This run uses the IHP SG13G2 PDK with a modified .lib file. The gates' delay, capacitance and power values were changed, so the results differ from those of the original IHP SG13G2. The other PDK files (.lef, .gds, wire RC) are unchanged.

**config.mk**
```make
export PLATFORM = ihp-sg13g2
export DESIGN_NAME = pulse_cmd_gen_flat
export DESIGN_NICKNAME = d
export VERILOG_FILES = /design/src/rtl/pulse_cmd_gen_pkg.sv /design/src/rtl/pulse_cmd_gen_if.sv /design/src/rtl/pulse_cmd_gen_btn_debounce.sv /design/src/rtl/pulse_cmd_gen.sv /design/src/flat_wrapper.sv
export SDC_FILE = /design/constraint.sdc
export NUM_CORES = 1
export LEC_CHECK = 0
export ABC_AREA = 1
export BUFFER_PORTS_ARGS = -buffer_cell sg13g2_buf_2
export CELL_PAD_IN_SITES_DETAIL_PLACEMENT = 0
export CELL_PAD_IN_SITES_GLOBAL_PLACEMENT = 1
export CORE_MARGIN = 25
export CORE_UTILIZATION = 47
export CTS_CLUSTER_DIAMETER = 120
export DETAILED_ROUTE_END_ITERATION = 8
export LIB_FILES = /design/modified/sg13g2_stdcell_typ_1p20V_25C.lib
export PLACE_DENSITY = 0.77
export REMOVE_ABC_BUFFERS = 1
export SKIP_LAST_GASP = 1
export SLEW_MARGIN = 20
export SYNTH_ARGS = -nofsm -noshare
export SYNTH_HDL_FRONTEND = slang
export SYNTH_HIERARCHICAL = 1
export SYNTH_SLANG_ARGS = --single-unit
```
**constraint.sdc**
```tcl
create_clock -name clk -period 1.1 [get_ports clk]
set_input_delay 0.055 -clock clk [delete_from_list [all_inputs] [get_ports clk]]
set_output_delay 0.055 -clock clk [all_outputs]
set_load 0.02 [all_outputs]
```
**src/rtl/pulse_cmd_gen_pkg.sv**
```systemverilog
// Shared types and constants for the start/stop pulse command generator.
package pulse_cmd_pkg;

    // Default number of consecutive stable cycles needed to accept a level change.
    localparam int unsigned DEBOUNCE_CYCLES_DEF = 4;

    // Width of the per-button stability counter.
    localparam int unsigned CNT_W = 8;

    // Command FSM states.
    typedef enum logic [0:0] {
        IDLE    = 1'b0,
        RUNNING = 1'b1
    } state_e;

endpackage

```
**src/rtl/pulse_cmd_gen_if.sv**
```systemverilog
// Button inputs and command outputs of the pulse command generator.
interface pulse_cmd_if;
    logic start_btn;
    logic stop_btn;
    logic start;
    logic stop;
    logic running;

    // Drives the buttons and observes the commands.
    modport master (
        output start_btn,
        output stop_btn,
        input  start,
        input  stop,
        input  running
    );

    // The generator itself: consumes buttons, produces commands.
    modport slave (
        input  start_btn,
        input  stop_btn,
        output start,
        output stop,
        output running
    );
endinterface

```
**src/rtl/pulse_cmd_gen_btn_debounce.sv**
```systemverilog
// One button: 2-flop synchronizer, stability-counter debounce and a
// registered one-cycle rise event on the accepted level.
module btn_debounce
    import pulse_cmd_pkg::*;
#(
    parameter int unsigned DEBOUNCE_CYCLES = DEBOUNCE_CYCLES_DEF
) (
    input  logic clk,
    input  logic reset,
    input  logic btn,
    output logic rise
);

    // Counter value on the last disagreeing cycle before the level is accepted.
    localparam logic [CNT_W-1:0] CNT_LAST = CNT_W'(DEBOUNCE_CYCLES - 1);

    logic             sync1_r;
    logic             sync2_r;
    logic [CNT_W-1:0] cnt_r;
    logic             level_r;
    logic             level_d_r;
    logic             rise_r;

    // Bring the asynchronous button level into the clock domain.
    always_ff @(posedge clk) begin
        if (reset) begin
            sync1_r <= 1'b0;
            sync2_r <= 1'b0;
        end else begin
            sync1_r <= btn;
            sync2_r <= sync1_r;
        end
    end

    // Accept a new level only after it has disagreed for DEBOUNCE_CYCLES cycles in a row.
    always_ff @(posedge clk) begin
        if (reset) begin
            cnt_r   <= {CNT_W{1'b0}};
            level_r <= 1'b0;
        end else if (sync2_r == level_r) begin
            cnt_r   <= {CNT_W{1'b0}};
        end else if (cnt_r == CNT_LAST) begin
            cnt_r   <= {CNT_W{1'b0}};
            level_r <= sync2_r;
        end else begin
            cnt_r   <= cnt_r + {{(CNT_W-1){1'b0}}, 1'b1};
        end
    end

    // Flag a low-to-high transition of the accepted level for one cycle.
    always_ff @(posedge clk) begin
        if (reset) begin
            level_d_r <= 1'b0;
            rise_r    <= 1'b0;
        end else begin
            level_d_r <= level_r;
            rise_r    <= level_r & ~level_d_r;
        end
    end

    assign rise = rise_r;

endmodule

```
**src/rtl/pulse_cmd_gen.sv**
```systemverilog
// Turns debounced start/stop button presses into single-cycle start/stop
// commands for a downstream pulse counter, tracking whether it is running.
module pulse_cmd_gen
    import pulse_cmd_pkg::*;
#(
    parameter int unsigned DEBOUNCE_CYCLES = DEBOUNCE_CYCLES_DEF
) (
    input  logic        clk,
    input  logic        reset,
    pulse_cmd_if.slave  bus
);

    logic   start_rise_s;
    logic   stop_rise_s;
    state_e state_r;
    state_e state_nx_s;
    logic   start_nx_s;
    logic   stop_nx_s;
    logic   start_r;
    logic   stop_r;
    logic   running_r;

    btn_debounce #(.DEBOUNCE_CYCLES(DEBOUNCE_CYCLES)) u_start_db (
        .clk   (clk),
        .reset (reset),
        .btn   (bus.start_btn),
        .rise  (start_rise_s)
    );

    btn_debounce #(.DEBOUNCE_CYCLES(DEBOUNCE_CYCLES)) u_stop_db (
        .clk   (clk),
        .reset (reset),
        .btn   (bus.stop_btn),
        .rise  (stop_rise_s)
    );

    // Next state and command pulses; a stop press always takes priority over start.
    always_comb begin
        state_nx_s = state_r;
        start_nx_s = 1'b0;
        stop_nx_s  = 1'b0;
        case (state_r)
            IDLE: begin
                if (start_rise_s && !stop_rise_s) begin
                    start_nx_s = 1'b1;
                    state_nx_s = RUNNING;
                end else begin
                    state_nx_s = IDLE;
                end
            end
            RUNNING: begin
                if (stop_rise_s) begin
                    stop_nx_s  = 1'b1;
                    state_nx_s = IDLE;
                end else begin
                    state_nx_s = RUNNING;
                end
            end
            default: begin
                state_nx_s = IDLE;
            end
        endcase
    end

    // State and registered outputs; running tracks the next state so it
    // changes in the same cycle as the start/stop pulse.
    always_ff @(posedge clk) begin
        if (reset) begin
            state_r   <= IDLE;
            start_r   <= 1'b0;
            stop_r    <= 1'b0;
            running_r <= 1'b0;
        end else begin
            state_r   <= state_nx_s;
            start_r   <= start_nx_s;
            stop_r    <= stop_nx_s;
            running_r <= (state_nx_s == RUNNING);
        end
    end

    assign bus.start   = start_r;
    assign bus.stop    = stop_r;
    assign bus.running = running_r;

endmodule

```
**src/flat_wrapper.sv**
```systemverilog
// flat-port wrapper written by rule: the top's interface ports become plain ports
module pulse_cmd_gen_flat import pulse_cmd_pkg::*;
#(
    parameter int unsigned DEBOUNCE_CYCLES = DEBOUNCE_CYCLES_DEF
)
  (clk, reset, bus_start_btn, bus_stop_btn, bus_start, bus_stop, bus_running);
  pulse_cmd_if bus_i ();
  input  logic clk;
  input  logic reset;
  input wire logic [$bits(bus_i.start_btn)-1:0] bus_start_btn;
  input wire logic [$bits(bus_i.stop_btn)-1:0] bus_stop_btn;
  output wire logic [$bits(bus_i.start)-1:0] bus_start;
  output wire logic [$bits(bus_i.stop)-1:0] bus_stop;
  output wire logic [$bits(bus_i.running)-1:0] bus_running;
  assign bus_i.start_btn = bus_start_btn;
  assign bus_i.stop_btn = bus_stop_btn;
  assign bus_start = bus_i.start;
  assign bus_stop = bus_i.stop;
  assign bus_running = bus_i.running;
  pulse_cmd_gen #(.DEBOUNCE_CYCLES(DEBOUNCE_CYCLES)) u_core (.clk(clk), .reset(reset), .bus(bus_i));
endmodule
```
**ihp-sg13g2_excerpts/config.mk**
```make
# From ihp-sg13g2/config.mk (excerpt)
# The design's config.mk overrides what is set with ?=.
export DONT_USE_CELLS += \
sg13g2_lgcp_1 \
sg13g2_sighold \
sg13g2_slgcp_1 \
sg13g2_dfrbp_2
export MIN_ROUTING_LAYER    ?= Metal2
export MAX_ROUTING_LAYER    ?= Metal5
```
**ihp-sg13g2_excerpts/tech.lef**
```lef
# From ihp-sg13g2/lef/sg13g2_tech.lef (excerpt)
LAYER Metal1
  TYPE ROUTING ;
  DIRECTION HORIZONTAL ;
  PITCH 0.42 ;
  WIDTH 0.16 ;
END Metal1
LAYER Metal2
  TYPE ROUTING ;
  DIRECTION VERTICAL ;
  PITCH 0.48 ;
  WIDTH 0.20 ;
END Metal2
LAYER Metal3
  TYPE ROUTING ;
  DIRECTION HORIZONTAL ;
  PITCH 0.42 ;
  WIDTH 0.20 ;
END Metal3
LAYER Metal4
  TYPE ROUTING ;
  DIRECTION VERTICAL ;
  PITCH 0.48 ;
  WIDTH 0.20 ;
END Metal4
LAYER Metal5
  TYPE ROUTING ;
  DIRECTION HORIZONTAL ;
  PITCH 0.42 ;
  WIDTH 0.20 ;
END Metal5
# From ihp-sg13g2/lef/sg13g2_stdcell.lef (excerpt)
SITE CoreSite
  CLASS CORE ;
  SIZE 0.48 BY 3.78 ;
END CoreSite
```
**ihp-sg13g2_excerpts/setRC.tcl**
```tcl
# From ihp-sg13g2/setRC.tcl (excerpt)
# Resistance in kohm and capacitance in pF, per um of wire. Final timing uses extracted values instead.
set_layer_rc -layer Metal2 -resistance 2.53519E-03 -capacitance 1.69121E-04
set_layer_rc -layer Metal3 -resistance 1.54329E-03 -capacitance 1.82832E-04
set_layer_rc -layer Metal4 -resistance 6.31424E-04 -capacitance 1.66454E-04
set_layer_rc -layer Metal5 -resistance 6.84051E-04 -capacitance 8.57431E-05
set_wire_rc -signal -resistance 2.07259E-03 -capacitance 1.73072E-04
set_wire_rc -clock -resistance 2.48603E-03 -capacitance 1.44812E-04
```
**ihp-sg13g2_excerpts/modified/cells.lib**
```liberty
/* Modified .lib (not the original IHP SG13G2 values) */
/* An excerpt, not the whole library; the values are the modified ones that the flow read. It holds,
   for a selection of cell families, the type with the most instances after synthesis of run 1. Some
   cells of the worst setup path after layout of run 1 are included. Some of that path's arcs have
   their delay table, with only the index points near the path's slews and loads. The other tables
   are samples, cut to their first index points. Other cells, attributes and tables are omitted. */
/* /design/modified/sg13g2_stdcell_typ_1p20V_25C.lib (modified) */
library (sg13g2_stdcell_typ_1p20V_25C) {
  delay_model : table_lookup;
  capacitive_load_unit (1,pf);
  leakage_power_unit : "1pW";
  time_unit : "1ns";
  voltage_unit : "1V";
  nom_voltage : 1.2;
  power_lut_template (POWER_7x7ds1) {
    variable_1 : input_transition_time;
    variable_2 : total_output_net_capacitance;
  }
  lu_table_template (TIMING_DELAY_7x7ds1) {
    variable_1 : input_net_transition;
    variable_2 : total_output_net_capacitance;
  }
  power_lut_template (passive_POWER_7x1ds1) {
    variable_1 : input_transition_time;
  }
  cell (sg13g2_buf_2) {
    area : 9.072;
    pin (X) {
      direction : "output";
      function : "A";
      timing () {
        related_pin : "A";
        timing_sense : positive_unate;
        timing_type : combinational;
        cell_rise (TIMING_DELAY_7x7ds1) {
          index_1 ("0.0186, 0.0966");
          index_2 ("0.001, 0.0468");
          values ( \
            "0.0790563, 0.177945", \
            "0.131847, 0.232259" \
          );
        }
      }
    }
    pin (A) {
      direction : "input";
      capacitance : 0.00217399;
    }
  }
  cell (sg13g2_dfrbpq_1) {
    area : 48.9888;
    cell_leakage_power : 806.615;
    pin (Q) {
      direction : "output";
      function : "IQ";
      timing () {
        related_pin : "CLK";
        timing_sense : non_unate;
        timing_type : rising_edge;
        cell_rise (TIMING_DELAY_7x7ds1) {
          index_1 ("0.0186, 0.0966, 0.174");
          index_2 ("0.001, 0.0234, 0.039");
          values ( \
            "0.182885, 0.259221, 0.3099", \
            "0.226843, 0.303851, 0.354667", \
            "0.256876, 0.333742, 0.384545" \
          );
        }
      }
    }
    pin (CLK) {
      direction : "input";
      capacitance : 0.00293586;
      internal_power () {
        rise_power (passive_POWER_7x1ds1) {
          index_1 ("0.0186, 0.0966, 0.174");
          values ( \
            "0.0104945, 0.0101275, 0.0101526" \
          );
        }
      }
    }
    pin (D) {
      direction : "input";
      capacitance : 0.0015048;
    }
    pin (RESET_B) {
      direction : "input";
      capacitance : 0.00539186;
    }
    ff (IQ,IQN) {
      clear : "RESET_B'";
      clocked_on : "CLK";
      next_state : "D";
    }
  }
  cell (sg13g2_inv_1) {
    area : 5.4432;
    cell_leakage_power : 79.384;
    pin (Y) {
      direction : "output";
      function : "!(A)";
      internal_power () {
        related_pin : "A";
        rise_power (POWER_7x7ds1) {
          index_1 ("0.0186, 0.0966");
          index_2 ("0.001, 0.0234");
          values ( \
            "0.00133617, 0.00171823", \
            "0.00133577, 0.00150555" \
          );
        }
      }
    }
    pin (A) {
      direction : "input";
      capacitance : 0.0030395;
    }
  }
  cell (sg13g2_inv_2) {
    area : 7.2576;
    pin (Y) {
      direction : "output";
      function : "!(A)";
      timing () {
        related_pin : "A";
        timing_sense : negative_unate;
        timing_type : combinational;
        cell_rise (TIMING_DELAY_7x7ds1) {
          index_1 ("0.0186, 0.0966, 0.174");
          index_2 ("0.001, 0.0468, 0.078");
          values ( \
            "0.015736, 0.0741858, 0.112243", \
            "0.0296239, 0.11151, 0.151093", \
            "0.0363673, 0.140892, 0.185226" \
          );
        }
      }
    }
    pin (A) {
      direction : "input";
      capacitance : 0.00601537;
    }
  }
  cell (sg13g2_nand3_1) {
    area : 9.072;
    cell_leakage_power : 109.853;
    pin (Y) {
      direction : "output";
      function : "!(A*B*C)";
      timing () {
        related_pin : "A";
        timing_sense : negative_unate;
        timing_type : combinational;
        cell_fall (TIMING_DELAY_7x7ds1) {
          index_1 ("0.0186, 0.0966, 0.174");
          index_2 ("0.001, 0.0234");
          values ( \
            "0.0535941, 0.219896", \
            "0.0846931, 0.264839", \
            "0.104473, 0.307841" \
          );
        }
      }
    }
    pin (A) {
      direction : "input";
      capacitance : 0.00273578;
    }
    pin (B) {
      direction : "input";
      capacitance : 0.00285902;
    }
    pin (C) {
      direction : "input";
      capacitance : 0.00283021;
    }
  }
  cell (sg13g2_nor2_1) {
    area : 7.2576;
    cell_leakage_power : 163.359;
    pin (Y) {
      direction : "output";
      function : "!(A+B)";
      internal_power () {
        related_pin : "B";
        rise_power (POWER_7x7ds1) {
          index_1 ("0.0186, 0.0966, 0.174");
          index_2 ("0.001, 0.0234, 0.039");
          values ( \
            "0.00227585, 0.00270153, 0.00270408", \
            "0.00219086, 0.00244346, 0.00247965", \
            "0.00234786, 0.00242092, 0.00244032" \
          );
        }
      }
    }
    pin (A) {
      direction : "input";
      capacitance : 0.00282783;
    }
    pin (B) {
      direction : "input";
      capacitance : 0.00271473;
    }
  }
  cell (sg13g2_nor3_1) {
    area : 9.072;
    pin (Y) {
      direction : "output";
      function : "!(A+B+C)";
      timing () {
        related_pin : "C";
        timing_sense : negative_unate;
        timing_type : combinational;
        cell_fall (TIMING_DELAY_7x7ds1) {
          index_1 ("0.0186, 0.0966, 0.174");
          index_2 ("0.001, 0.0234");
          values ( \
            "0.021955, 0.0674424", \
            "0.0436295, 0.109888", \
            "0.0550255, 0.141484" \
          );
        }
      }
    }
    pin (A) {
      direction : "input";
      capacitance : 0.00280021;
    }
    pin (B) {
      direction : "input";
      capacitance : 0.0028107;
    }
    pin (C) {
      direction : "input";
      capacitance : 0.00269585;
    }
  }
  cell (sg13g2_o21ai_1) {
    area : 9.072;
    cell_leakage_power : 162.099;
    pin (Y) {
      direction : "output";
      function : "!((A1+A2)*B1)";
      timing () {
        related_pin : "A1";
        timing_sense : negative_unate;
        timing_type : combinational;
        cell_rise (TIMING_DELAY_7x7ds1) {
          index_1 ("0.0966, 0.174, 0.3294");
          index_2 ("0.001, 0.0234");
          values ( \
            "0.0762786, 0.204826", \
            "0.0911072, 0.227012", \
            "0.112144, 0.267617" \
          );
        }
      }
    }
    pin (A1) {
      direction : "input";
      capacitance : 0.00360756;
    }
    pin (A2) {
      direction : "input";
      capacitance : 0.00357444;
    }
    pin (B1) {
      direction : "input";
      capacitance : 0.0034343;
    }
  }
  cell (sg13g2_tiehi) {
    area : 7.2576;
    cell_leakage_power : 124.842;
    pin (L_HI) {
      direction : "output";
      function : "1";
    }
  }
  cell (sg13g2_xnor2_1) {
    area : 14.5152;
    cell_leakage_power : 383.691;
    pin (Y) {
      direction : "output";
      function : "!(A^B)";
      timing () {
        related_pin : "A";
        timing_sense : non_unate;
        timing_type : combinational;
        cell_rise (TIMING_DELAY_7x7ds1) {
          index_1 ("0.0186, 0.0966, 0.174");
          index_2 ("0.001, 0.0234, 0.039");
          values ( \
            "0.0794183, 0.272166, 0.403467", \
            "0.119629, 0.319131, 0.450963", \
            "0.144609, 0.359696, 0.492667" \
          );
        }
      }
    }
    pin (A) {
      direction : "input";
      capacitance : 0.004385;
    }
    pin (B) {
      direction : "input";
      capacitance : 0.00396888;
    }
  }
}
```
Results with the modified .lib:
; ---- After elaboration in Yosys (flattened, before gate mapping)
; Index checks and enable logic that the tools add are counted.
[op_classes]
bitwise = 7
n_reduce_logical = 8
eq_ne = 4
muxes = 4
add_sub_neg = 2
[ops]
columns = op, count
row1 = "8-bit by 1-bit adder with 8-bit output, second input constant", 2
row2 = "8-bit by 2-bit equality test with 1-bit output, second input constant", 2
row3 = 3-bit OR reduction, 2
row4 = 1-bit inverter, 5
row5 = 2-bit AND reduction, 2
row6 = 2-bit OR reduction, 2
row7 = 1-bit 2-to-1 mux, 3
row8 = 1-bit bitwise AND, 2
row9 = 1-bit equality test, 2
row10 = 1-bit case mux with 2 select lines, 1
row11 = 1-bit logical AND, 1
row12 = 1-bit logical NOT, 1
[word_totals]
input_bits = 4
word_cells = 40
out_inout_bits = 3
regBits = 29

; ---- Logic depth before layout (Yosys ltp)
; Gate-level depths: netlist of run 1.
[depth]
word_depth = 4
mapped_depth = 6
mapped_depth_nobuf = 6

; ---- Cells and area by module
; Netlist of run 1, hierarchy kept.
[modules_own_cells]
columns = mod, seq_area_each_um2, cells_each, area_each_um2, n_inst
row1 = btn_debounce, 636.9, 58, 1008.8, 2
row2 = pulse_cmd_gen, 147.0, 13, 230.4, 1

; ---- Worst setup path after synthesis of run 1
; Ideal clock, no wire load.
[synth_timing]
path_type = register -> register
startpoint = register u_core.u_start_db.cnt_r[0]
endpoint = register u_core.u_start_db.cnt_r[6]
n_path_buf = 0
required_time_ns = 0.950
stages_incl_launch_ff = 6
setup_slack_ns = 0.214
setup_ns = 0.150
synth_period_minus_slack_ns = 0.886
t_arrival_ns = 0.735
path_cell_list = dfrbpq_1 nand2_2 inv_2 nand3_1 o21ai_1 nor3_1
[synth_between]
elab_chain_len = 2
elab_cells_between_ends = 3
classes_between = add/sub (1) / eq/ne (1) / reduce/logical (1)
[synth_rtl]
columns = item, line_no
row1 = "start, declared", pulse_cmd_gen_btn_debounce.sv:19  ; logic [CNT_W-1:0] cnt_r;
row2 = "start signal, assigned", pulse_cmd_gen_btn_debounce.sv:38  ; cnt_r <= {CNT_W{1'b0}};
row3 = "start signal, assigned", pulse_cmd_gen_btn_debounce.sv:41  ; cnt_r <= {CNT_W{1'b0}};
row4 = "start signal, assigned", pulse_cmd_gen_btn_debounce.sv:43  ; cnt_r <= {CNT_W{1'b0}};
row5 = "parallel branches: the longest is 2 deep, another holds 8-bit by 1-bit adder with 8-bit output", n/a
; Parallel ways; which one is timed is not known.
; A chain may end at the register's enable or synchronous reset.

; ---- Worst setup path after layout of run 1
[layout_timing]
startpoint = register u_core.u_start_db.cnt_r[0]
endpoint = register u_core.u_start_db.cnt_r[4]
; The elaborated chain is that of the path after synthesis.

; ---- Use of the excerpt's cells after synthesis of run 1
[synth_cells_by_type]
columns = cell_type, count, total_area_um2
row1 = nor2_1, 31, 225.0
row2 = dfrbpq_1, 29, 1420.7
row3 = nor3_1, 25, 226.8
row4 = inv_1, 13, 70.8
row5 = inv_2, 6, 43.5
row6 = nand3_1, 4, 36.3
row7 = tiehi, 3, 21.8
row8 = xnor2_1, 2, 29.0
row9 = o21ai_1, 2, 18.1
row10 = types not in the excerpt (5), 14, 156.0
row11 = total, 129, 2248.0

; ---- Cell delays on the worst setup path of the routed design of run 1
; Extracted parasitics: loads include the wires, and delays are computed at the effective capacitance, not at the whole load.
[layout_launch]
path_type = register -> register
launch_clk_at_ns = 0.3320
[layout_arcs]
columns = cell_type, arc, edge_in_out, input_wire_delay_ns, input_slew_ns, output_load_pF, cell_delay_ns
row1 = dfrbpq_1, CLK -> Q, rise -> rise, 0.0000, 0.0651, 0.0162, 0.2610
row2 = nand2_2, A -> Y, rise -> fall, 0.0003, 0.0865, 0.0201, 0.1163
row3 = inv_2, A -> Y, fall -> rise, 0.0001, 0.0961, 0.0120, 0.0492
row4 = nand3_1, A -> Y, rise -> fall, 0.0001, 0.0386, 0.0122, 0.1468
row5 = o21ai_1, A1 -> Y, fall -> rise, 0.0002, 0.1486, 0.0056, 0.1134
row6 = buf_2, A -> X, rise -> rise, 0.0000, 0.0864, 0.0212, 0.1689
row7 = nor3_1, C -> Y, rise -> fall, 0.0003, 0.0769, 0.0035, 0.0450
[layout_capture]
t_arrival_ns = 1.2336
required_time_ns = 1.3005
setup_slack_ns = 0.0669

Results with the modified .lib:
==> results of run 1 <==
synth_stat cells:
library cell / count / area, µm²
nand3_1: 4 / 36.3
nor2b_1: 4 / 36.3
inv_2: 6 / 43.5
nor3_1: 25 / 227
xnor2_1: 2 / 29.0
nand2_1: 3 / 21.8
dfrbpq_1: 29 / 1420
nor4_2: 2 / 43.5
o21ai_1: 2 / 18.1
inv_1: 13 / 70.8
nand2_2: 2 / 21.8
nor2_1: 31 / 225
nor2_2: 3 / 32.7
tiehi: 3 / 21.8
cells by family after synthesis:
family | Yosys count | share of synthesized area
DFF | 29 | 0.632
AOI/OAI and AO/OA | 2 | 0.00807
other | 3 | 0.00969
xor gates and xnor gates | 2 | 0.0129
buffers and inverters | 19 | 0.0508
and+or+nand+nor | 74 | 0.287
layout by cell type, fill, tap and decap left out:
master and instances:
buf_1 6, buf_2 16, dfrbpq_1 27, dfrbpq_2 2
dlygate4sd3_1 3, inv_1 16, inv_2 6, nand2_1 2
nand2_2 3, nand3_1 4, nor2_1 31, nor2_2 3
nor2b_1 4, nor3_1 25, nor4_2 2, o21ai_1 2
tiehi 29, xnor2_1 2
power by group through the flow:
stage               logic [µW]  clock network, µW  registers (µW)
floorplan                 20.0                  0            1380
global placement          29.4                  0            1380
detailed placement        29.6                  0            1380
CTS                       35.0                386            1350
global route              43.1                446            1350
finish                    37.1                366            1350
through the flow:
stage / utilization / setup TNS, ns
floorplan: - / 0
global placement: 0.570 / 0
detailed placement: 0.570 / 0
CTS: 0.603 / 0
global route: 0.612 / -0.0249
finish: 0.612 / 0
final cells by class:
type                            instances  area (µm²)
Clock buffer                            9        81.6
Clock inverter                          3        16.3
Fill cell                             233        1710
Inverter                               19         114
Multi-Input combinational cell         78         695
Sequential cell                        29        1420
Tie cell                               29         210
Timing Repair Buffer                   16         156
worst max-delay path: cells and delay by family, from the launching register on:
| family | cells | cell delay [ns] |
|---|---|---|
| AOI/OAI and AO/OA | 1 | 0.11 |
| buffers and inverters | 2 | 0.22 |
| and+or+nand+nor | 3 | 0.31 |
| DFF | 1 | 0.26 |
routing by layer:
| metal | wire [µm] | vias up | share of wire | global-route usage |
|---|---|---|---|---|
| Metal1 | - | 509 | - | - |
| Metal2 | 1540 | 359 | 0.56 | 0.0850 |
| Metal3 | 1170 | 7 | 0.43 | 0.0483 |
| Metal4 | 24 | 2 | 0.0088 | 0 |
| Metal5 | 8 | - | 0.0029 | 0 |
worst max-delay path by stage:
stage                                                startpoint                                     to  slack, ns  cells after the start
after floorplan           u_core/u_start_db/cnt_r[0]$_SDFF_PP0_  u_core/u_start_db/cnt_r[6]$_SDFF_PP0_       0.21                      5
after global placement    u_core/u_start_db/cnt_r[0]$_SDFF_PP0_  u_core/u_start_db/cnt_r[6]$_SDFF_PP0_       0.03                      5
after detailed placement  u_core/u_start_db/cnt_r[0]$_SDFF_PP0_  u_core/u_start_db/cnt_r[7]$_SDFF_PP0_       0.03                      5
after CTS                 u_core/u_start_db/cnt_r[0]$_SDFF_PP0_  u_core/u_start_db/cnt_r[7]$_SDFF_PP0_       0.01                      5
after global routing       u_core/u_stop_db/cnt_r[0]$_SDFF_PP0_   u_core/u_stop_db/cnt_r[5]$_SDFF_PP0_      -0.01                      5
final                     u_core/u_start_db/cnt_r[0]$_SDFF_PP0_  u_core/u_start_db/cnt_r[4]$_SDFF_PP0_       0.07                      6
repair_timing:
| item | in CTS | in global routing |
|---|---|---|
| hold buffers | 3 | 0 |
| setup buffers | 0 | 4 |
| hold endpoints to repair | 5 | 0 |
| gates resized for setup | 0 | 3 |
| setup endpoints to repair | 0 | 17 |
==> results.ini, run 1 <==
[global_route]
grt_pass1_vias = 876
grt_max_degree = 9
grt.overflow.total = 0
antenna_found_initial = 0
grt_pass1_wl_mm = 4.73
grt_use_total = 0.0322

[worst_setup_path]
start_kind = register
critPathMaxStageDelay_ns = 0.26
path_class = register to register
timing.rr.start = u_core/u_start_db/cnt_r[0]$_SDFF_PP0_
crit_arrival_ns = 1.23
rr_endpoint = u_core/u_start_db/cnt_r[4]$_SDFF_PP0_
crit_fanout = 5
end_kind = register
required_ns = 1.30
cp_cell_sequence = nand2_2 > inv_2 > nand3_1 > o21ai_1 > buf_2 > nor3_1
cp_slowest_cell = dfrbpq_1
reg2regPathDepth = 6
reg2reg_slack_ns = 0.07

[sta]
fanout_violations = 0
fin_crit_ns = 1.03
fin_skew_ns = 0.00398
final_hold_viol_count = 0
max-slew-margin-rel = 0.893
fin_crit_sh = 0.939
final-setup-viol-count = 0
rsz0062_at_grt = yes
slew_viol_final = 0
layout_setup_ws_ns = 0.0669
fin_hold_ws_ns = 0.277
max_freq_ghz = 0.968
worst_pin_slew_ns = 0.267

[drt]
num_vias = 877
first_pass_iters = 4
drt-wirelength-per-cell_um = 15.0
drc = 0
drtIter0Drc = 50
drt-total-wl_mm = 2.74
via_per_inst = 4.79
ant_nets = 0

[synthesis]
ys_warn_count = 6
synthesis.area_um2 = 2250
synth_cell_types = 14
synth.ff_latch_count = 29
yosysSeqAreaShare = 0.632
synthCells = 129
syn_area_per_cell_um2 = 17.4

[floorplanning]
tap_cells = 0
die_h_um = 119
io_pins = 7
core.rowCount = 17
initial_core_util = 0.510
core_um2 = 4410
dieArea_um2 = 14200
die_w_um = 119

[layout]
final_area_um2 = 2700
fin_cells = 183
drive_gt1_frac = 0.175
nets = 186
num_antenna_cells = 0
top_regs = u_core/u_start_db/cnt_r x8, u_core/u_stop_db/cnt_r x8
syn_to_final_growth_pct = 20.0

[min_path]
holdPathStages = 1
hold_path_class = register to register
hp-start = u_core/u_stop_db/level_d_r$_SDFF_PP0_
whs_endpoint = u_core/u_stop_db/rise$_SDFF_PP0_

[clock_tree]
cts_tree = built
cts_buffers = 9
insertion_delay_ns = 0.34
clkSinkCount = 29
clk_pin_slew_ns = 0.07
cts_buffer_depth = 2
h-tree-depth = 3
cts.root.buffer_cell = buf_2

[power]
ir_drop_uv = 4870
p_int_uw = 1500
clkPwrFrac = 0.208
p_switching_uw = 253
switching_share = 0.144
power_frac_seq = 0.770
power.leakage_uw = 0.238
combPwrFrac = 0.021
p_total_uw = 1760
p_per_area_nw_per_um2 = 651

[status]
outcome = finished clean

[place]
dp.final_hpwl_mm = 1.96
numPortBuffers = 6
dp_cells = 164
placed_area_um2 = 2510
routabilityCongestion = 0.479
pre_cts_ws_ns = 0.0322

[job]
drv_cap = 0

Note: power is estimated with default switching activity, not from simulation.
==> run 2, diff against run 1 <==
--- a/config.mk
+++ b/config.mk
@@ -10,12 +10,14 @@
 export CELL_PAD_IN_SITES_DETAIL_PLACEMENT = 0
 export CELL_PAD_IN_SITES_GLOBAL_PLACEMENT = 1
 export CORE_MARGIN = 25
-export CORE_UTILIZATION = 47
+export CORE_UTILIZATION = 30
+export CTS_BUF_LIST = sg13g2_buf_8
 export CTS_CLUSTER_DIAMETER = 120
 export DETAILED_ROUTE_END_ITERATION = 8
 export LIB_FILES = /design/modified/sg13g2_stdcell_typ_1p20V_25C.lib
-export PLACE_DENSITY = 0.77
+export PLACE_DENSITY = 0.52
 export REMOVE_ABC_BUFFERS = 1
+export SETUP_SLACK_MARGIN = 0.4
 export SKIP_LAST_GASP = 1
 export SLEW_MARGIN = 20
 export SYNTH_ARGS = -nofsm -noshare
Results with the modified .lib:
==> results.ini, run 2 (synthesis gave the netlist of run 1 again) <==
[job]
drv_cap = 0  ; unchanged

[global_route]
grt_max_degree = 9  ; unchanged
grt_use_total = 0.0281  ; -0.00416
grt_pass1_wl_mm = 5.40  ; +14%
grt_pass1_vias = 987  ; +13%
antenna_found_initial = 0  ; unchanged
grt.overflow.total = 0  ; unchanged

[sta]
fin_skew_ns = 0.00250  ; -0.00148 ns
fin_crit_ns = 0.949  ; -0.0845 ns
fanout_violations = 0  ; unchanged
fin_crit_sh = 0.862  ; -0.0768
final_hold_viol_count = 0  ; unchanged
worst_pin_slew_ns = 0.181  ; -0.0858 ns
fin_hold_ws_ns = 0.0606  ; -0.216 ns
rsz0062_at_grt = yes
final-setup-viol-count = 0  ; unchanged
slew_viol_final = 0  ; unchanged
max_freq_ghz = 1.05  ; +8.9%
max-slew-margin-rel = 0.928  ; +0.0342

[layout]
num_antenna_cells = 0  ; unchanged
layout_commonest_cell = tiehi
syn_to_final_growth_pct = 37.0
final_area_um2 = 3080  ; +14%
nets = 200  ; +7.5%
drive_gt1_frac = 0.299  ; +0.125
final_cell_mix = 29 x tiehi, 26 x nor2_1, 22 x dfrbpq_1
top_regs = u_core/u_start_db/cnt_r x8, u_core/u_stop_db/cnt_r x8

[worst_setup_path]
critPathMaxStageDelay_ns = 0.22  ; -0.04 ns
reg2regPathDepth = 6  ; unchanged
crit_arrival_ns = 1.05  ; -0.18 ns
cp_cell_sequence = nand2_2 > inv_2 > nand3_1 > o21ai_1 > buf_8 > nor3_2
reg2reg_slack_ns = 0.15  ; +0.08 ns
path_buf_inv = 2  ; unchanged
required_ns = 1.20  ; -0.10 ns
critical-path-top-delay-family = simple AND/OR/NAND/NOR gates
end_kind = register
crit_fanout = 4  ; -1
timing.rr.start = u_core/u_start_db/cnt_r[1]$_SDFF_PP0_
critPathLaunch = u_core/u_start_db/cnt_r[1]$_SDFF_PP0_
path_class = register to register
cp_slowest_cell = dfrbpq_1
start_kind = register
rr_endpoint = u_core/u_start_db/cnt_r[3]$_SDFF_PP0_

[clock_tree]
clkSinkCount = 29  ; unchanged
clk_pin_slew_ns = 0.03  ; -0.04 ns
cts_buffer_depth = 2  ; unchanged
insertion_delay_ns = 0.24  ; -0.10 ns
cts_tree = built
h-tree-depth = 3  ; unchanged
cts_buffers = 9  ; unchanged
cts.root.buffer_cell = buf_8

[floorplanning]
die_w_um = 137  ; +15%
dieArea_um2 = 18700  ; +31%
tap_cells = 0  ; unchanged
io_pins = 7  ; unchanged
die_h_um = 137  ; +15%
core_um2 = 7150  ; +62%
initial_core_util = 0.315  ; -0.195
core.rowCount = 22  ; +5

[place]
routabilityCongestion = 0.442  ; -7.8%
dp.final_hpwl_mm = 2.10  ; +7.1%
numPortBuffers = 6  ; unchanged
placed_area_um2 = 2540  ; +0.94%

[power]
p_total_uw = 2210  ; +26%
switching_share = 0.149  ; +0.00493
p_switching_uw = 329  ; +30%
power_frac_seq = 0.618  ; -0.152
power.leakage_uw = 0.552  ; +130%
p_per_area_nw_per_um2 = 718  ; +10%
combPwrFrac = 0.019  ; -0.002
p_int_uw = 1880  ; +25%
clkPwrFrac = 0.364  ; +0.156
ir_drop_uv = 3680  ; -24%

[min_path]
hold_path_class = input pin to register
holdPathStages = 2  ; +1
whs_endpoint = u_core/u_start_db/level_d_r$_SDFF_PP0_
hp-start = reset

[drt]
ant_nets = 0  ; unchanged
num_vias = 894  ; +1.9%
drt-total-wl_mm = 3.21  ; +17%
drc = 0  ; unchanged
drt-wirelength-per-cell_um = 16.3  ; +8.9%
via_per_inst = 4.54  ; -5.3%
drtIter0Drc = 62  ; +24%
first_pass_iters = 4  ; unchanged

[status]
outcome = finished clean

[run 2: changes by cell type in the layout (fill, tap and decap cells not counted), sizes merged]
cell,previous run,this run
buf,22,37
dlygate4sd3,3,2
[run 2: routing by layer]
metal,GRT usage,routed length [µm],part of all wire
Metal4,0,14,0.0044
Metal5,0,0,0
Metal2,0.0666,1850,0.58
Metal3,0.0478,1340,0.42
[run 2: area by class of cell]
cell class	count	area, µm²
fill	455	4070
sequential	29	1430
multi-input combinational	78	789
clock inverter	3	16.3
timing repair buffer	30	303
tie	29	210
inverter	19	114
clock buffer	9	212
[run 2: worst max path at each step]
stage / cells after the start / to
after detailed placement: 5 / u_core/u_stop_db/cnt_r[7]$_SDFF_PP0_
after floorplan: 5 / u_core/u_start_db/cnt_r[6]$_SDFF_PP0_
after CTS: 6 / u_core/u_stop_db/cnt_r[7]$_SDFF_PP0_
after global routing: 6 / u_core/u_stop_db/cnt_r[3]$_SDFF_PP0_
final: 6 / u_core/u_start_db/cnt_r[3]$_SDFF_PP0_
after global placement: 5 / u_core/u_stop_db/cnt_r[7]$_SDFF_PP0_
[run 2: power by group through the flow]
stage	combinational (µW)	sequential, µW	clock (µW)
after floorplan	20.0	1380	0
after global placement	30.5	1380	0
after detailed placement	31.1	1380	0
after CTS	38.9	1360	829
after global routing	47.9	1360	877
final	41.5	1370	804
[run 2: what timing repair did]
action,4_1_cts,5_1_grt
setup endpoints to repair,19,18
resized for setup,20,11
cloned,0,0
hold endpoints to repair,2,0
hold buffers,2,0
pin swaps,11,7
setup buffers,13,3
[run 2: through the flow]
step,cells,setup TNS [ns],utilization,setup WS [ns]
after detailed placement,167,0,0.355,0.0127
after CTS,194,0,0.420,0.149
after global routing,197,0,0.431,0.0762
after floorplan,155,0,-,0.214
after global placement,167,-0.00314,0.355,-0.00314
final,197,0,0.431,0.151
==> run 3, diff against run 2 <==
--- a/config.mk
+++ b/config.mk
@@ -6,7 +6,6 @@
 export NUM_CORES = 1
 export LEC_CHECK = 0
 export ABC_AREA = 1
-export BUFFER_PORTS_ARGS = -buffer_cell sg13g2_buf_2
 export CELL_PAD_IN_SITES_DETAIL_PLACEMENT = 0
 export CELL_PAD_IN_SITES_GLOBAL_PLACEMENT = 1
 export CORE_MARGIN = 25
@@ -14,8 +13,9 @@
 export CTS_BUF_LIST = sg13g2_buf_8
 export CTS_CLUSTER_DIAMETER = 120
 export DETAILED_ROUTE_END_ITERATION = 8
+export DONT_BUFFER_PORTS = 1
 export LIB_FILES = /design/modified/sg13g2_stdcell_typ_1p20V_25C.lib
-export PLACE_DENSITY = 0.52
+export PLACE_DENSITY = 0.51
 export REMOVE_ABC_BUFFERS = 1
 export SETUP_SLACK_MARGIN = 0.4
 export SKIP_LAST_GASP = 1
Results with the modified .lib:
==> results.ini, run 3 (synthesis gave the netlist of run 1 again) <==
[floorplanning]
core.rowCount = 22  ; unchanged
dieArea_um2 = 18700  ; unchanged
tap_cells = 0  ; unchanged
die_w_um = 137  ; unchanged
core_um2 = 7150  ; unchanged
die_h_um = 137  ; unchanged
initial_core_util = 0.315  ; unchanged
io_pins = 7  ; unchanged

[sta]
rsz0062_at_grt = yes
fin_crit_ns = 0.970  ; +0.0211 ns
final_hold_viol_count = 0  ; unchanged
max-slew-margin-rel = 0.933  ; +0.00512
fin_crit_sh = 0.882  ; +0.0192
final-setup-viol-count = 0  ; unchanged
slew_viol_final = 0  ; unchanged
worst_pin_slew_ns = 0.168  ; -0.0128 ns
max_freq_ghz = 1.03  ; -2.2%
fin_skew_ns = 0.00164  ; -0.000864 ns
fanout_violations = 0  ; unchanged
setup_tns_ns = 0  ; unchanged

[worst_setup_path]
path_class = register to register
path_buf_inv = 2  ; unchanged
reg2regPathDepth = 6  ; unchanged
crit_fanout = 4  ; unchanged
rr_endpoint = u_core/u_stop_db/cnt_r[6]$_SDFF_PP0_
critPathLaunch = u_core/u_stop_db/cnt_r[1]$_SDFF_PP0_
cp_slowest_cell = dfrbpq_2
cp_cell_sequence = nand2_2 > inv_2 > nand3_1 > o21ai_1 > buf_2 > nor3_1
required_ns = 1.21  ; about the same
critical-path-top-delay-family = simple AND/OR/NAND/NOR gates
end_kind = register
critPathMaxStageDelay_ns = 0.22  ; about the same
start_kind = register
timing.rr.start = u_core/u_stop_db/cnt_r[1]$_SDFF_PP0_
crit_arrival_ns = 1.08  ; +0.03 ns
reg2reg_slack_ns = 0.13  ; -0.02 ns

[drt]
drc = 0  ; unchanged
ant_nets = 0  ; unchanged
dr_wl_metal4_um = 24  ; +71%
num_vias = 897  ; +0.34%
drt-total-wl_mm = 3.22  ; +0.34%
first_pass_iters = 4  ; unchanged
drtIter0Drc = 51  ; -18%
via_per_inst = 4.70  ; +3.5%
wl_metal2_mm = 1.87  ; +0.86%
drt-wirelength-per-cell_um = 16.9  ; +3.5%
highest_layer = Metal4
wl_metal3_mm = 1.33  ; -1.2%

[place]
dp.final_hpwl_mm = 2.00  ; -4.6%
placed_area_um2 = 2470  ; -2.7%
routabilityCongestion = 0.445  ; +0.68%
numPortBuffers = 0  ; -6

[min_path]
hp-start = reset
whs_endpoint = u_core/u_stop_db/cnt_r[0]$_SDFF_PP0_
holdPathStages = 4  ; +2
hold_path_class = input pin to register

[power]
p_int_uw = 1880  ; about the same
power_frac_seq = 0.619  ; about the same
combPwrFrac = 0.019  ; about the same
power.leakage_uw = 0.554  ; +0.30%
clkPwrFrac = 0.362  ; -0.002
p_switching_uw = 324  ; -1.3%
switching_share = 0.147  ; -0.00171
p_per_area_nw_per_um2 = 725  ; +1.1%
ir_drop_uv = 4070  ; +10%

[global_route]
antenna_found_initial = 0  ; unchanged
grt_pass1_wl_mm = 5.13  ; -5.1%
grt_pass1_vias = 939  ; -4.9%
grt.overflow.total = 0  ; unchanged
grt_use_total = 0.0273  ; -0.000773
grt_max_degree = 13  ; +4

[clock_tree]
cts.root.buffer_cell = buf_8
h-tree-depth = 3  ; unchanged
clk_pin_slew_ns = 0.04  ; about the same
insertion_delay_ns = 0.24  ; about the same
clkSinkCount = 29  ; unchanged
cts_buffers = 9  ; unchanged
cts_buffer_depth = 2  ; unchanged
cts_tree = built

[layout]
drive_gt1_frac = 0.304  ; +0.00417
nets = 194  ; -3.0%
num_antenna_cells = 0  ; unchanged
fill_cells = 459  ; +0.88%
final_cell_mix = 29 x tiehi, 24 x nor2_1, 23 x dfrbpq_1
layout_commonest_cell = tiehi
syn_to_final_growth_pct = 35.3
final_area_um2 = 3040  ; -1.2%
top_regs = u_core/u_start_db/cnt_r x8, u_core/u_stop_db/cnt_r x8

[job]
drv_cap = 0  ; unchanged

[status]
outcome = finished clean

[run 3: changes by cell type in the layout (fill, tap and decap cells not counted), sizes merged]
| cell | previous run | this run |
|---|---|---|
| dlygate4sd2 | 0 | 1 |
| buf | 37 | 30 |
[run 3: how the worst max path moves through the flow]
stage                                                        to  slack (ns)  depth (start not counted)
after floorplan           u_core/u_start_db/cnt_r[6]$_SDFF_PP0_        0.21                          5
after global placement     u_core/u_stop_db/cnt_r[6]$_SDFF_PP0_        0.11                          5
after detailed placement   u_core/u_stop_db/cnt_r[7]$_SDFF_PP0_        0.06                          5
after CTS                  u_core/u_stop_db/cnt_r[7]$_SDFF_PP0_        0.16                          6
after global routing       u_core/u_stop_db/cnt_r[6]$_SDFF_PP0_        0.07                          6
final                      u_core/u_stop_db/cnt_r[6]$_SDFF_PP0_        0.13                          6
[run 3: metrics by stage]
step	hold slack, ns	total power (µW)	util	instances	worst slack [ns]
after CTS	0.0538	2230	0.409	188	0.156
after global routing	0.0621	2300	0.426	191	0.0686
final	0.0701	2210	0.426	191	0.130
after floorplan	0.112	1400	-	155	0.214
after detailed placement	0.120	1400	0.345	159	0.0562
after global placement	0.120	1400	0.345	159	0.110
[run 3: metal layers]
layer   vias up  global-route usage
Metal3        8              0.0435
Metal5        -                   0
Metal1      525                   -
Metal4        0                   0
Metal2      364              0.0686
[run 3: repair_timing]
action	in CTS	in global routing
hold buffers	3	0
setup endpoints to repair	18	29
gates resized for setup	13	24
setup buffers	14	1
pin swaps	7	13
endpoints found under the hold margin	13	0
[run 3: worst reg2reg max path: stages, from the launching register on]
cell and delay (ns):
dfrbpq_2 0.22, nand2_2 0.10, inv_2 0.04, nand3_1 0.11, o21ai_1 0.13, buf_2 0.18, nor3_1 0.05
[run 3: area by class of cell]
cell class,count,area (µm²),share of cell area
clock buffer,9,212,0.0698
clock inverter,3,16.3,0.00537
inverter,19,118,0.0388
multi-input combinational,78,811,0.267
sequential,29,1430,0.471
tie,29,210,0.0692
timing repair buffer,24,241,0.0794
[run 3: power by group through the flow]
stage / registers, µW / logic (µW) / clock network (µW)
floorplan: 1380 / 20.0 / 0
global route: 1360 / 46.9 / 885
CTS: 1360 / 35.2 / 826
global placement: 1380 / 22.2 / 0
finish: 1370 / 41.0 / 800
detailed placement: 1380 / 22.4 / 0
